$ cat config.mk
export PLATFORM = asap7
export DESIGN_NAME = updi_cs_sequencer_flat
export DESIGN_NICKNAME = d
export VERILOG_FILES = /design/src/rtl/updi_cs_if.sv /design/src/rtl/updi_cs_sequencer.sv /design/src/flat_wrapper.sv
export SDC_FILE = /design/constraint.sdc
export NUM_CORES = 1
export LEC_CHECK = 0
export BUFFER_PORTS_ARGS = -buffer_cell BUFx3_ASAP7_75t_R
export CORE_ASPECT_RATIO = 2
export CORE_MARGIN = 2
export CORE_UTILIZATION = 55
export CORNER = WC
export CTS_BUF_LIST = BUFx2_ASAP7_75t_R BUFx4_ASAP7_75t_R BUFx8_ASAP7_75t_R
export CTS_CLUSTER_SIZE = 20
export DETAILED_ROUTE_END_ITERATION = 10
export HOLD_SLACK_MARGIN = 12.0
export PLACE_DENSITY_LB_ADDON = 0.1
export SYNTH_ARGS = -nofsm -noshare
export SYNTH_HDL_FRONTEND = slang
export SYNTH_SLANG_ARGS = --single-unit
$ cat constraint.sdc
# times in ps, capacitances in fF
create_clock -name clk -period 530 [get_ports clk]
set_clock_uncertainty 20 [all_clocks]
set_input_delay 26.5 -clock clk [delete_from_list [all_inputs] [get_ports clk]]
set_output_delay 26.5 -clock clk [all_outputs]
set_load 0.5 [all_outputs]
$ cat src/rtl/updi_cs_if.sv
// CS-command channel between the sequencer (master) and the UPDI link layer (slave).
interface updi_cs_if;
    // A command moves on each rising edge where cmd_valid && cmd_ready. Once raised,
    // cmd_valid and the command fields hold until that edge. rsp_valid has no ready.
    logic       cmd_valid;
    logic       cmd_ready;
    logic       cmd_is_store;
    logic [3:0] cmd_addr;
    logic [7:0] cmd_wdata;
    logic       rsp_valid;
    logic [7:0] rsp_data;

    modport master (
        output cmd_valid, cmd_is_store, cmd_addr, cmd_wdata,
        input  cmd_ready, rsp_valid, rsp_data
    );

    modport slave (
        input  cmd_valid, cmd_is_store, cmd_addr, cmd_wdata,
        output cmd_ready, rsp_valid, rsp_data
    );
endinterface

$ cat src/rtl/updi_cs_sequencer.sv
// Walks a ROM table of STCS/CHECK/POLL/END steps, issuing CS commands and
// checking LDCS responses with retry, delay and timeout handling.
module updi_cs_sequencer #(
    parameter int N_STEPS          = 16,
    parameter int STEP_ADDR_BITS   = $clog2(N_STEPS),
    parameter int MAX_RETRIES      = 255,
    parameter int RETRY_DELAY_CLKS = 100,
    parameter int RSP_TIMEOUT_CLKS = 1000
) (
    input  logic                      clk,
    input  logic                      rst_n,
    input  logic                      start,
    output logic                      busy,
    output logic                      done,
    output logic                      error,
    output logic [1:0]                err_code,
    output logic [STEP_ADDR_BITS-1:0] err_step,
    output logic [STEP_ADDR_BITS-1:0] step_addr,
    input  logic [21:0]               step_data,
    updi_cs_if.master                 cs,
    output logic [2:0]                state_dbg
);

    typedef enum logic [2:0] {
        S_IDLE, S_FETCH, S_LATCH, S_ISSUE, S_WAIT_RSP, S_EVAL, S_DELAY, S_FINISH
    } state_t;

    localparam logic [1:0] OP_STCS  = 2'b00;
    localparam logic [1:0] OP_CHECK = 2'b01;
    localparam logic [1:0] OP_POLL  = 2'b10;
    localparam logic [1:0] OP_END   = 2'b11;

    // One counter serves both the response timeout and the retry delay.
    localparam int CNT_MAX = (RSP_TIMEOUT_CLKS > RETRY_DELAY_CLKS) ? RSP_TIMEOUT_CLKS
                                                                   : RETRY_DELAY_CLKS;
    localparam int CNT_W   = $clog2(CNT_MAX + 1);
    localparam int RETRY_W = $clog2(MAX_RETRIES + 2);

    localparam logic [CNT_W-1:0]          TO_LAST   = CNT_W'(RSP_TIMEOUT_CLKS - 1);
    localparam logic [CNT_W-1:0]          DLY_LAST  = CNT_W'(RETRY_DELAY_CLKS - 1);
    localparam logic [RETRY_W-1:0]        RETRY_LIM = RETRY_W'(MAX_RETRIES);
    localparam logic [STEP_ADDR_BITS-1:0] IDX_LAST  = STEP_ADDR_BITS'(N_STEPS - 1);

    state_t                    state, nxt;
    logic [STEP_ADDR_BITS-1:0] idx;
    logic [21:0]               step_q;
    logic [CNT_W-1:0]          cnt;
    logic [RETRY_W-1:0]        retry;
    logic [7:0]                rsp_q;
    logic                      fail_now;
    logic [1:0]                fail_code;

    logic [1:0] op;
    logic [3:0] f_addr;
    logic [7:0] f_value, f_mask;
    logic       match;

    assign op      = step_q[1:0];
    assign f_addr  = step_q[5:2];
    assign f_value = step_q[13:6];
    assign f_mask  = step_q[21:14];
    assign match   = ((rsp_q & f_mask) == (f_value & f_mask));

    always_ff @(posedge clk) begin
        if (!rst_n) state <= S_IDLE;
        else        state <= nxt;
    end

    always_comb begin
        nxt       = state;
        fail_now  = 1'b0;
        fail_code = 2'b00;
        case (state)
            S_IDLE:   if (start) nxt = S_FETCH;
            S_FETCH:  nxt = S_LATCH;
            S_LATCH:  nxt = (step_data[1:0] == OP_END) ? S_FINISH : S_ISSUE;
            S_ISSUE:  if (cs.cmd_ready) nxt = (op == OP_STCS) ? S_EVAL : S_WAIT_RSP;
            S_WAIT_RSP: begin
                if (cs.rsp_valid) begin
                    nxt = S_EVAL;
                end else if (cnt == TO_LAST) begin
                    nxt       = S_FINISH;
                    fail_now  = 1'b1;
                    fail_code = 2'b11;
                end
            end
            S_EVAL: begin
                // Passing the last table slot ends the run rather than wrapping to step 0.
                if (op == OP_STCS || match) begin
                    nxt = (idx == IDX_LAST) ? S_FINISH : S_FETCH;
                end else if (op == OP_POLL && retry < RETRY_LIM) begin
                    nxt = S_DELAY;
                end else begin
                    nxt       = S_FINISH;
                    fail_now  = 1'b1;
                    fail_code = (op == OP_POLL) ? 2'b10 : 2'b01;
                end
            end
            S_DELAY:  if (cnt == DLY_LAST) nxt = S_ISSUE;
            S_FINISH: nxt = S_IDLE;
            default:  nxt = S_IDLE;
        endcase
    end

    always_ff @(posedge clk) begin
        if (!rst_n) begin
            idx      <= '0;
            step_q   <= '0;
            cnt      <= '0;
            retry    <= '0;
            rsp_q    <= '0;
            err_code <= 2'b00;
            err_step <= '0;
        end else begin
            case (state)
                S_IDLE: begin
                    if (start) begin
                        idx      <= '0;
                        err_code <= 2'b00;
                        err_step <= '0;
                    end
                end
                S_LATCH: begin
                    step_q <= step_data;
                    retry  <= '0;
                end
                S_ISSUE: cnt <= '0;
                S_WAIT_RSP: begin
                    if (cs.rsp_valid) rsp_q <= cs.rsp_data;
                    else              cnt   <= cnt + 1'b1;
                end
                S_EVAL: begin
                    if (nxt == S_FETCH) idx <= idx + 1'b1;
                    if (nxt == S_DELAY) begin
                        retry <= retry + 1'b1;
                        cnt   <= '0;
                    end
                end
                S_DELAY: cnt <= cnt + 1'b1;
                default: ;
            endcase
            if (fail_now) begin
                err_code <= fail_code;
                err_step <= idx;
            end
        end
    end

    // err_code is cleared on start and only set on failure, so it tells done from error.
    always_comb begin
        busy            = (state != S_IDLE);
        done            = (state == S_FINISH) && (err_code == 2'b00);
        error           = (state == S_FINISH) && (err_code != 2'b00);
        cs.cmd_valid    = (state == S_ISSUE);
        cs.cmd_is_store = (op == OP_STCS);
        cs.cmd_addr     = f_addr;
        cs.cmd_wdata    = f_value;
        step_addr       = idx;
        state_dbg       = state;
    end

endmodule

$ cat src/flat_wrapper.sv
// flat-port wrapper written by rule: the top's interface ports become plain ports
module updi_cs_sequencer_flat 
#(
    parameter int N_STEPS          = 16,
    parameter int STEP_ADDR_BITS   = $clog2(N_STEPS),
    parameter int MAX_RETRIES      = 255,
    parameter int RETRY_DELAY_CLKS = 100,
    parameter int RSP_TIMEOUT_CLKS = 1000
)
  (clk, rst_n, start, busy, done, error, err_code, err_step, step_addr, step_data, state_dbg, cs_cmd_valid, cs_cmd_is_store, cs_cmd_addr, cs_cmd_wdata, cs_cmd_ready, cs_rsp_valid, cs_rsp_data);
  updi_cs_if cs_i ();
  input  logic clk;
  input  logic rst_n;
  input  logic start;
  output logic busy;
  output logic done;
  output logic error;
  output logic [1:0] err_code;
  output logic [STEP_ADDR_BITS-1:0] err_step;
  output logic [STEP_ADDR_BITS-1:0] step_addr;
  input  logic [21:0] step_data;
  output logic [2:0] state_dbg;
  output wire logic [$bits(cs_i.cmd_valid)-1:0] cs_cmd_valid;
  output wire logic [$bits(cs_i.cmd_is_store)-1:0] cs_cmd_is_store;
  output wire logic [$bits(cs_i.cmd_addr)-1:0] cs_cmd_addr;
  output wire logic [$bits(cs_i.cmd_wdata)-1:0] cs_cmd_wdata;
  input wire logic [$bits(cs_i.cmd_ready)-1:0] cs_cmd_ready;
  input wire logic [$bits(cs_i.rsp_valid)-1:0] cs_rsp_valid;
  input wire logic [$bits(cs_i.rsp_data)-1:0] cs_rsp_data;
  assign cs_cmd_valid = cs_i.cmd_valid;
  assign cs_cmd_is_store = cs_i.cmd_is_store;
  assign cs_cmd_addr = cs_i.cmd_addr;
  assign cs_cmd_wdata = cs_i.cmd_wdata;
  assign cs_i.cmd_ready = cs_cmd_ready;
  assign cs_i.rsp_valid = cs_rsp_valid;
  assign cs_i.rsp_data = cs_rsp_data;
  updi_cs_sequencer #(.N_STEPS(N_STEPS), .STEP_ADDR_BITS(STEP_ADDR_BITS), .MAX_RETRIES(MAX_RETRIES), .RETRY_DELAY_CLKS(RETRY_DELAY_CLKS), .RSP_TIMEOUT_CLKS(RSP_TIMEOUT_CLKS)) u_core (.clk(clk), .rst_n(rst_n), .start(start), .busy(busy), .done(done), .error(error), .err_code(err_code), .err_step(err_step), .step_addr(step_addr), .step_data(step_data), .cs(cs_i), .state_dbg(state_dbg));
endmodule
; ---- Word level (Yosys, flattened, before mapping)
; Index checks and enable logic that the tools add are counted.
[totals]
ff_bits = 62
inputBits = 35
output_inout_bits = 30
wordCells = 87
[op_classes]
n_addsub = 3
magnitude_cmp = 1
n_eq_ne = 19
muxes = 35
bitwise_logic = 2
n_reduce_logical = 19
[ops]
columns = cell, n
row1 = $pmux 10 s4, 1
row2 = $mux 3, 8
row3 = $pmux 3 s8, 1
row4 = $mux 10, 2
row5 = $pmux 9 s2, 1
row6 = $and 8x8->8, 2
row7 = $mux 2, 8
row8 = $mux 4, 4
row9 = $eq 3x3->1 const B, 5
row10 = $add 10x1->10 const B, 1
row11 = $eq 10x10->1 const B, 1
row12 = $eq 10x7->1 const B, 1
row13 = $reduce_bool 2->1, 5
row14 = $add 9x1->9 const B, 1
row15 = $lt 9x8->1 const B, 1
row16 = $mux 9, 1
row17 = $eq 8x8->1, 1
row18 = $pmux 4 s2, 1
row19 = $eq 3x1->1 const B, 2
row20 = $eq 3x2->1 const B, 2
row21 = $mux 1, 6
row22 = $reduce_and 2->1, 3
row23 = $reduce_and 3->1, 2
row24 = $add 4x1->4 const B, 1
row25 = 12 further kinds, 18

; ---- Logic depth before layout (Yosys ltp)
; Gate-level depths: netlist (run 1).
[logic_depth]
ltp_word = 8
depth_mapped = 10
depth_no_buf = 6

; ---- Worst setup path before layout (run 1)
; Ideal clock, no wire load.
[synth_timing]
kind = register -> register
startpoint = reg u_core.retry[0]
endpoint = reg u_core.retry[5]
setup_ps = 26.8
arrival_ps = 448.2
setup_slack_ps = 34.9
path_stages_with_launch = 10
n_path_buf = 3
path_cell_list = DFFHQNx1 -> BUFx6f -> OR3x1 -> OR4x1 -> AND3x2 -> AO32x1 -> BUFx6f -> NAND2x1 -> OA211x2 -> BUFx6f
[synth_via]
elab_chain_len = 8
word_cells_on_any_way = 11
cone_classes = 1 x add/sub / 1 x order compare / 2 x eq/ne / 5 x mux / 2 x reduce/logical
[synth_lines]
columns = item, line
row1 = from (decl), updi_cs_sequencer.sv:48  ; logic [RETRY_W-1:0] retry;
row2 = from (signal assigned), updi_cs_sequencer.sv:135  ; retry <= retry + 1'b1;
row3 = $lt 9x8->1, updi_cs_sequencer.sv:91  ; end else if (op == OP_POLL && retry < RETRY_LIM) begin
row4 = $logic_and 1x1->1, updi_cs_sequencer.sv:91
row5 = $mux 1, updi_cs_sequencer.sv:91
row6 = $mux 3, updi_cs_sequencer.sv:89  ; if (op == OP_STCS || match) begin
row7 = $pmux 3 s8, updi_cs_sequencer.sv:73  ; case (state)
row8 = $eq 3x3->1, updi_cs_sequencer.sv:134  ; if (nxt == S_DELAY) begin
row9 = $ne 2x1->1 (no source line), --
row10 = $reduce_and 2->1 (no source line), --
; Parallel ways exist; a longest one is shown, timed or not. The select of a mux whose other input is x is not followed.
; A chain may end at the register's enable or synchronous reset.

; ---- Worst setup path after layout (run 1)
[layout_timing]
startpoint = reg u_core.retry[2]
endpoint = reg u_core.retry[6]
; Same word-level chain as after synthesis.

==> results.toml, run 1 <==
[outcome]
status = "finished, final reports clean"

[power_and_ir_drop]
power_density_mw_per_mm2 = 5010
leakage_nw = 836
p_total_mw = 0.311
irDropWorstVdd_v = 0.00139

[min_path]
hp-class = "input port to flop"

[clocking]
clk_latency_ps = 89
clock-sinks = 62
ctsHoldBuffers = 74
cts_tree = "built"
cts-root-buf = "BUFx4"
ctsResizeCount = 0
cts_max_level = 3
cts_buffer_depth = 2
cts_buffers = 9
clk_pin_slew_worst_paths_ps = 32
cts_setup_buffers = 0

[sta]
max_freq_mhz = 2000
worst_slack_ps = 30.0
hold_viol = 0
max_slew_margin_pct = 50.6
max_slew.worst_pin.slew_ps = 158
fin_setup_tns_ps = 0
min_period_over_period_pct = 94.3
setup_viol = 0
rsz0062_at_grt = "no"
post-route-min-period_ps = 500
slew_viol_final = 0

[finish]
utilization_pct = 70.1
area_growth_syn_to_layout_pct = 22.7
final_common_cell = "BUFx2"
mostFrequentLayoutCells = "90 x BUFx2, 64 x BUFx3, 62 x DFFHQNx1, 43 x NAND2x1, 41 x INVx1"
stdcell_count = 615
drive_above_1_share_pct = 50.5
antenna_cells = 0
fin_nets = 548

[floorplanning]
dieHeight_um = 17.6
io_pins = 65
start_util_pct = 57.2
std_cell_rows = 49
fp.dieW_um = 10.8
design.die.area_um2 = 189
coreArea_um2 = 88.6

[placed_design]
gp_congestion = 0.545
dp_slack_ps = 29.5
place_hpwl_um = 763
place_inst = 522
io_buffers = 64

[detailed_routing]
drc_errors = 0
wl_per_cell_um = 1.72
num_vias = 3812
via_per_inst = 6.20
drtIter0Drc = 62
drt_first_pass_iters = 2
wl_um = 1060
antenna_left = 0

[synthesis]
yosysSeqAreaShare_pct = 35.7
synth_top_area_share_pct = 35.7
syn_avg_cell_area_um2 = 0.122
synth_top_area_cell = "DFFHQNx1"
synth_cells = 416
synth.net_count = 451
synth_seq_cells = 62
synth_flop_cell = "DFFHQNx1"
synth_warnings = 1
synth.area.top_cells = "DFFHQNx1 36%, BUFx2 8.8%, OA211x2 8.3%"
synth_area_um2 = 50.7
synthArstFlopShare_pct = 0
synth_cell_types = 36

[worst_setup_path]
worstPathMaxFanout = 6
start_kind = "flop"
cp.required_ps = 579
regToRegSetupSlack_ps = 30
worstSetupPathType = "flop to flop"
worstPathArrival_ps = 549
crit_path_end_kind = "flop"

[global_routing]
track_usage_pct = 6.89
grt_overflow = 0
grt_max_degree = 47
grt_pass1_vias = 3692
grt_pass1_wl_um = 1710

[flow_run]
cap_violations = 0
synth_stat cells, types with 2 or more instances:
master and instances:
OA21x2 18, OA211x2 36, DFFHQNx1 62, AOI21x1 8, NOR3x1 2, OA22x2 4
AND4x1 10, AND5x1 3, NAND2x1 43, XNOR2x2 8, OAI22x1 4, OR3x1 23
OAI21x1 5, NOR2x1 15, AOI211x1 2, AO21x1 14, AND3x1 14, INVx1 41
AND2x2 9, AO22x1 2, OR4x1 4, BUFx6f 3, AO32x1 3, INVx3 3
BUFx2 61, BUFx3 5, OR2x2 4, AND3x2 2
critical path: stages, from the launching register on:
cell and delay, ps:
DFFHQNx1 90, OR3x1 69, OR4x1 82, AND3x2 43, AO32x1 82, NAND3x2 46, AND3x2 47
power by group:
group | switching (mW) | internal (mW) | total [mW] | leakage (nW)
Combinational | 0.0426 | 0.0514 | 0.0946 | 648
Sequential | 0.0103 | 0.127 | 0.137 | 160
Clock | 0.0386 | 0.0404 | 0.0791 | 27.9
flip-flops by register name, summed over array words and instances, names as in the netlist:
name and cells:
u_core.cnt 10, u_core.err_code 2, u_core.err_step 4, u_core.retry 9
u_core.rsp_q 8, u_core.state_dbg 3, u_core.step_addr 4, u_core.step_q 22
logic make-up (layout without fill, tap and decap cells):
group / count (synthesis) / in the layout / share of synthesized area [%]
AO/OA/AOI/OAI: 98 / 98 / 22.3
XOR/XNOR: 9 / 9 / 2.85
buffers and inverters: 113 / 214 / 14.5
flip-flops: 62 / 62 / 35.7
AND/OR/NAND/NOR: 134 / 134 / 24.7
through the flow:
step	hold slack [ps]	area, um2
finish	15.0	62.1
global route	12.0	62.1
CTS	12.1	61.8
detailed placement	60.5	54.8
global placement	60.3	54.8
floorplan	55.1	50.7
worst paths after layout:
check	start	to	depth (start not counted)
max	u_core.retry[2]	u_core.retry[6]	6
min	cs_rsp_data[2]	u_core.rsp_q[2]	4
max reg2reg	u_core.retry[2]	u_core.retry[6]	6
min reg2reg	u_core.retry[7]	u_core.retry[7]	1
layer usage:
| metal | global-route usage, % | wire length (um) |
|---|---|---|
| M7 | 0 | 0 |
| M6 | 0 | 0 |
| M5 | 2.64 | 51 |
| M4 | 2.73 | 84 |
| M3 | 15.3 | 564 |
| M2 | 12.6 | 357 |
layout make-up:
class                      count  area, um2
tap                           98       2.86
multi-input combinational    241       25.2
inverter                      44       2.01
timing repair buffer         155       12.3
clock buffer                  12       1.44
fill                         463       26.5
clock inverter                 3      0.219
sequential                    62       18.1
(Power assumes the default switching activity.)
==> run 2: changes to the inputs <==
Settings changed: RECOVER_POWER set to 25.
==> results.toml, run 2 (synthesized netlist as in run 1, its figures left out) <==
[outcome]
status = "finished, final reports clean"

[power_and_ir_drop]
irDropWorstVdd_v = 0.00138
leakage_nw = 812
p_total_mw = 0.309
power_density_mw_per_mm2 = 5000

[clocking]
cts-root-buf = "BUFx4"
cts_setup_buffers = 0
clk_pin_slew_worst_paths_ps = 32
cts_buffers = 9
cts_buffer_depth = 2
clock-sinks = 62
clk_latency_ps = 89
cts_tree = "built"
cts_max_level = 3

[floorplanning]
io_pins = 65
start_util_pct = 57.2
fp.dieW_um = 10.8
std_cell_rows = 49
design.die.area_um2 = 189
coreArea_um2 = 88.6
dieHeight_um = 17.6

[detailed_routing]
via_per_inst = 6.20
num_vias = 3811
antenna_left = 0
drc_errors = 0
wl_per_cell_um = 1.72
drtIter0Drc = 67
drt_first_pass_iters = 4
wl_um = 1060

[sta]
fin_setup_tns_ps = 0
slew_viol_final = 0
setup_viol = 0
rsz0062_at_grt = "no"
min_period_over_period_pct = 94.4
post-route-min-period_ps = 501
hold_viol = 0
max_freq_mhz = 2000
max_slew_margin_pct = 49.9
max_slew.worst_pin.slew_ps = 160

[global_routing]
grt_max_degree = 47
grt_pass1_wl_um = 1710
use_m2_pct = 12.6
track_usage_pct = 6.89
grt_overflow = 0
grt_pass1_vias = 3692
grt_use_m3_pct = 15.3
busiest_layer = "M3"
grt.m4_usage_pct = 2.73

[worst_setup_path]
cp.required_ps = 579
worst_path_max_delay_cell = "DFFHQNx1"
crit_buf_inv = 0
path_common_cell = "AND3x2"
worstSetupPathType = "flop to flop"
critical_path.cell_chain = "OR3x1 > OR4x1 > AND3x2 > AO32x1 > NAND3x2 > AND3x2"
cp_slowest_stage_delay_ps = 90
crit_path_end_kind = "flop"
worstPathMaxFanout = 6
start_kind = "flop"
worstPathArrival_ps = 549
crit_family = "simple AND/OR/NAND/NOR gates"

[finish]
fin_nets = 548
mostFrequentLayoutCells = "111 x BUFx2, 62 x DFFHQNx1, 43 x INVx1, 43 x NAND2x1, 43 x BUFx3"
drive_above_1_share_pct = 50.1
largestRegisters = "u_core.step_q (22), u_core.cnt (10), u_core.retry (9)"
antenna_cells = 0
largest_reg_flops = 22
top_register = "u_core.step_q"
final_common_cell = "BUFx2"
area_growth_syn_to_layout_pct = 21.9

[placed_design]
place_hpwl_um = 763
gp_congestion = 0.545
io_buffers = 64

[flow_run]
cap_violations = 0

[min_path]
hp-class = "input port to flop"
run 2: power by group:
part	total (mW)	internal, mW	switching (mW)
sequential	0.137	0.127	0.0100
combinational	0.0929	0.0498	0.0425
clock	0.0789	0.0404	0.0385
total	0.309	0.217	0.0910
run 2: stage by stage:
step	instance area, um2	setup slack, ps	util [%]	instances	hold slack (ps)
after floorplan	50.7	34.9	-	416	55.1
after global placement	54.8	37.7	61.8	522	60.3
after detailed placement	54.8	29.5	61.8	522	60.5
after CTS	61.8	29.4	69.8	611	12.1
after global routing	61.8	17.2	69.7	615	12.0
final	61.8	29.4	69.7	615	15.1
run 2: area by class of cell:
| type | instances | area [um2] |
|---|---|---|
| Fill cell | 471 | 26.8 |
| Multi-Input combinational cell | 241 | 25.2 |
| Sequential cell | 62 | 18.1 |
| Timing Repair Buffer | 155 | 12.0 |
| Tap cell | 98 | 2.86 |
| Inverter | 44 | 1.95 |
| Clock buffer | 12 | 1.44 |
| Clock inverter | 3 | 0.219 |
run 2: final timing paths:
path	from	endpoint	slack [ps]	depth (start not counted)
min	cs_rsp_data[5]	u_core.rsp_q[5]	15	4
max	u_core.retry[2]	u_core.retry[6]	29	6
min reg2reg	u_core.retry[7]	u_core.retry[7]	62	1
max reg2reg	u_core.retry[2]	u_core.retry[6]	29	6
run 2: per-layer routing:
metal	vias to the layer above	routed length, um
M1	1571	-
M2	2040	356
M3	159	564
M4	41	83
M5	0	52
M6	0	0
M7	-	0
run 2: worst reg2reg max path, stage delays in order, from the launching register on:
cell and delay, ps:
DFFHQNx1 90, OR3x1 70, OR4x1 83, AND3x2 44, AO32x1 82, NAND3x2 47, AND3x2 47
run 2: timing repair:
item | in CTS | in global routing
gates resized for setup | 0 | 0
hold buffers | 74 | 4
hold endpoints to repair | 44 | 4
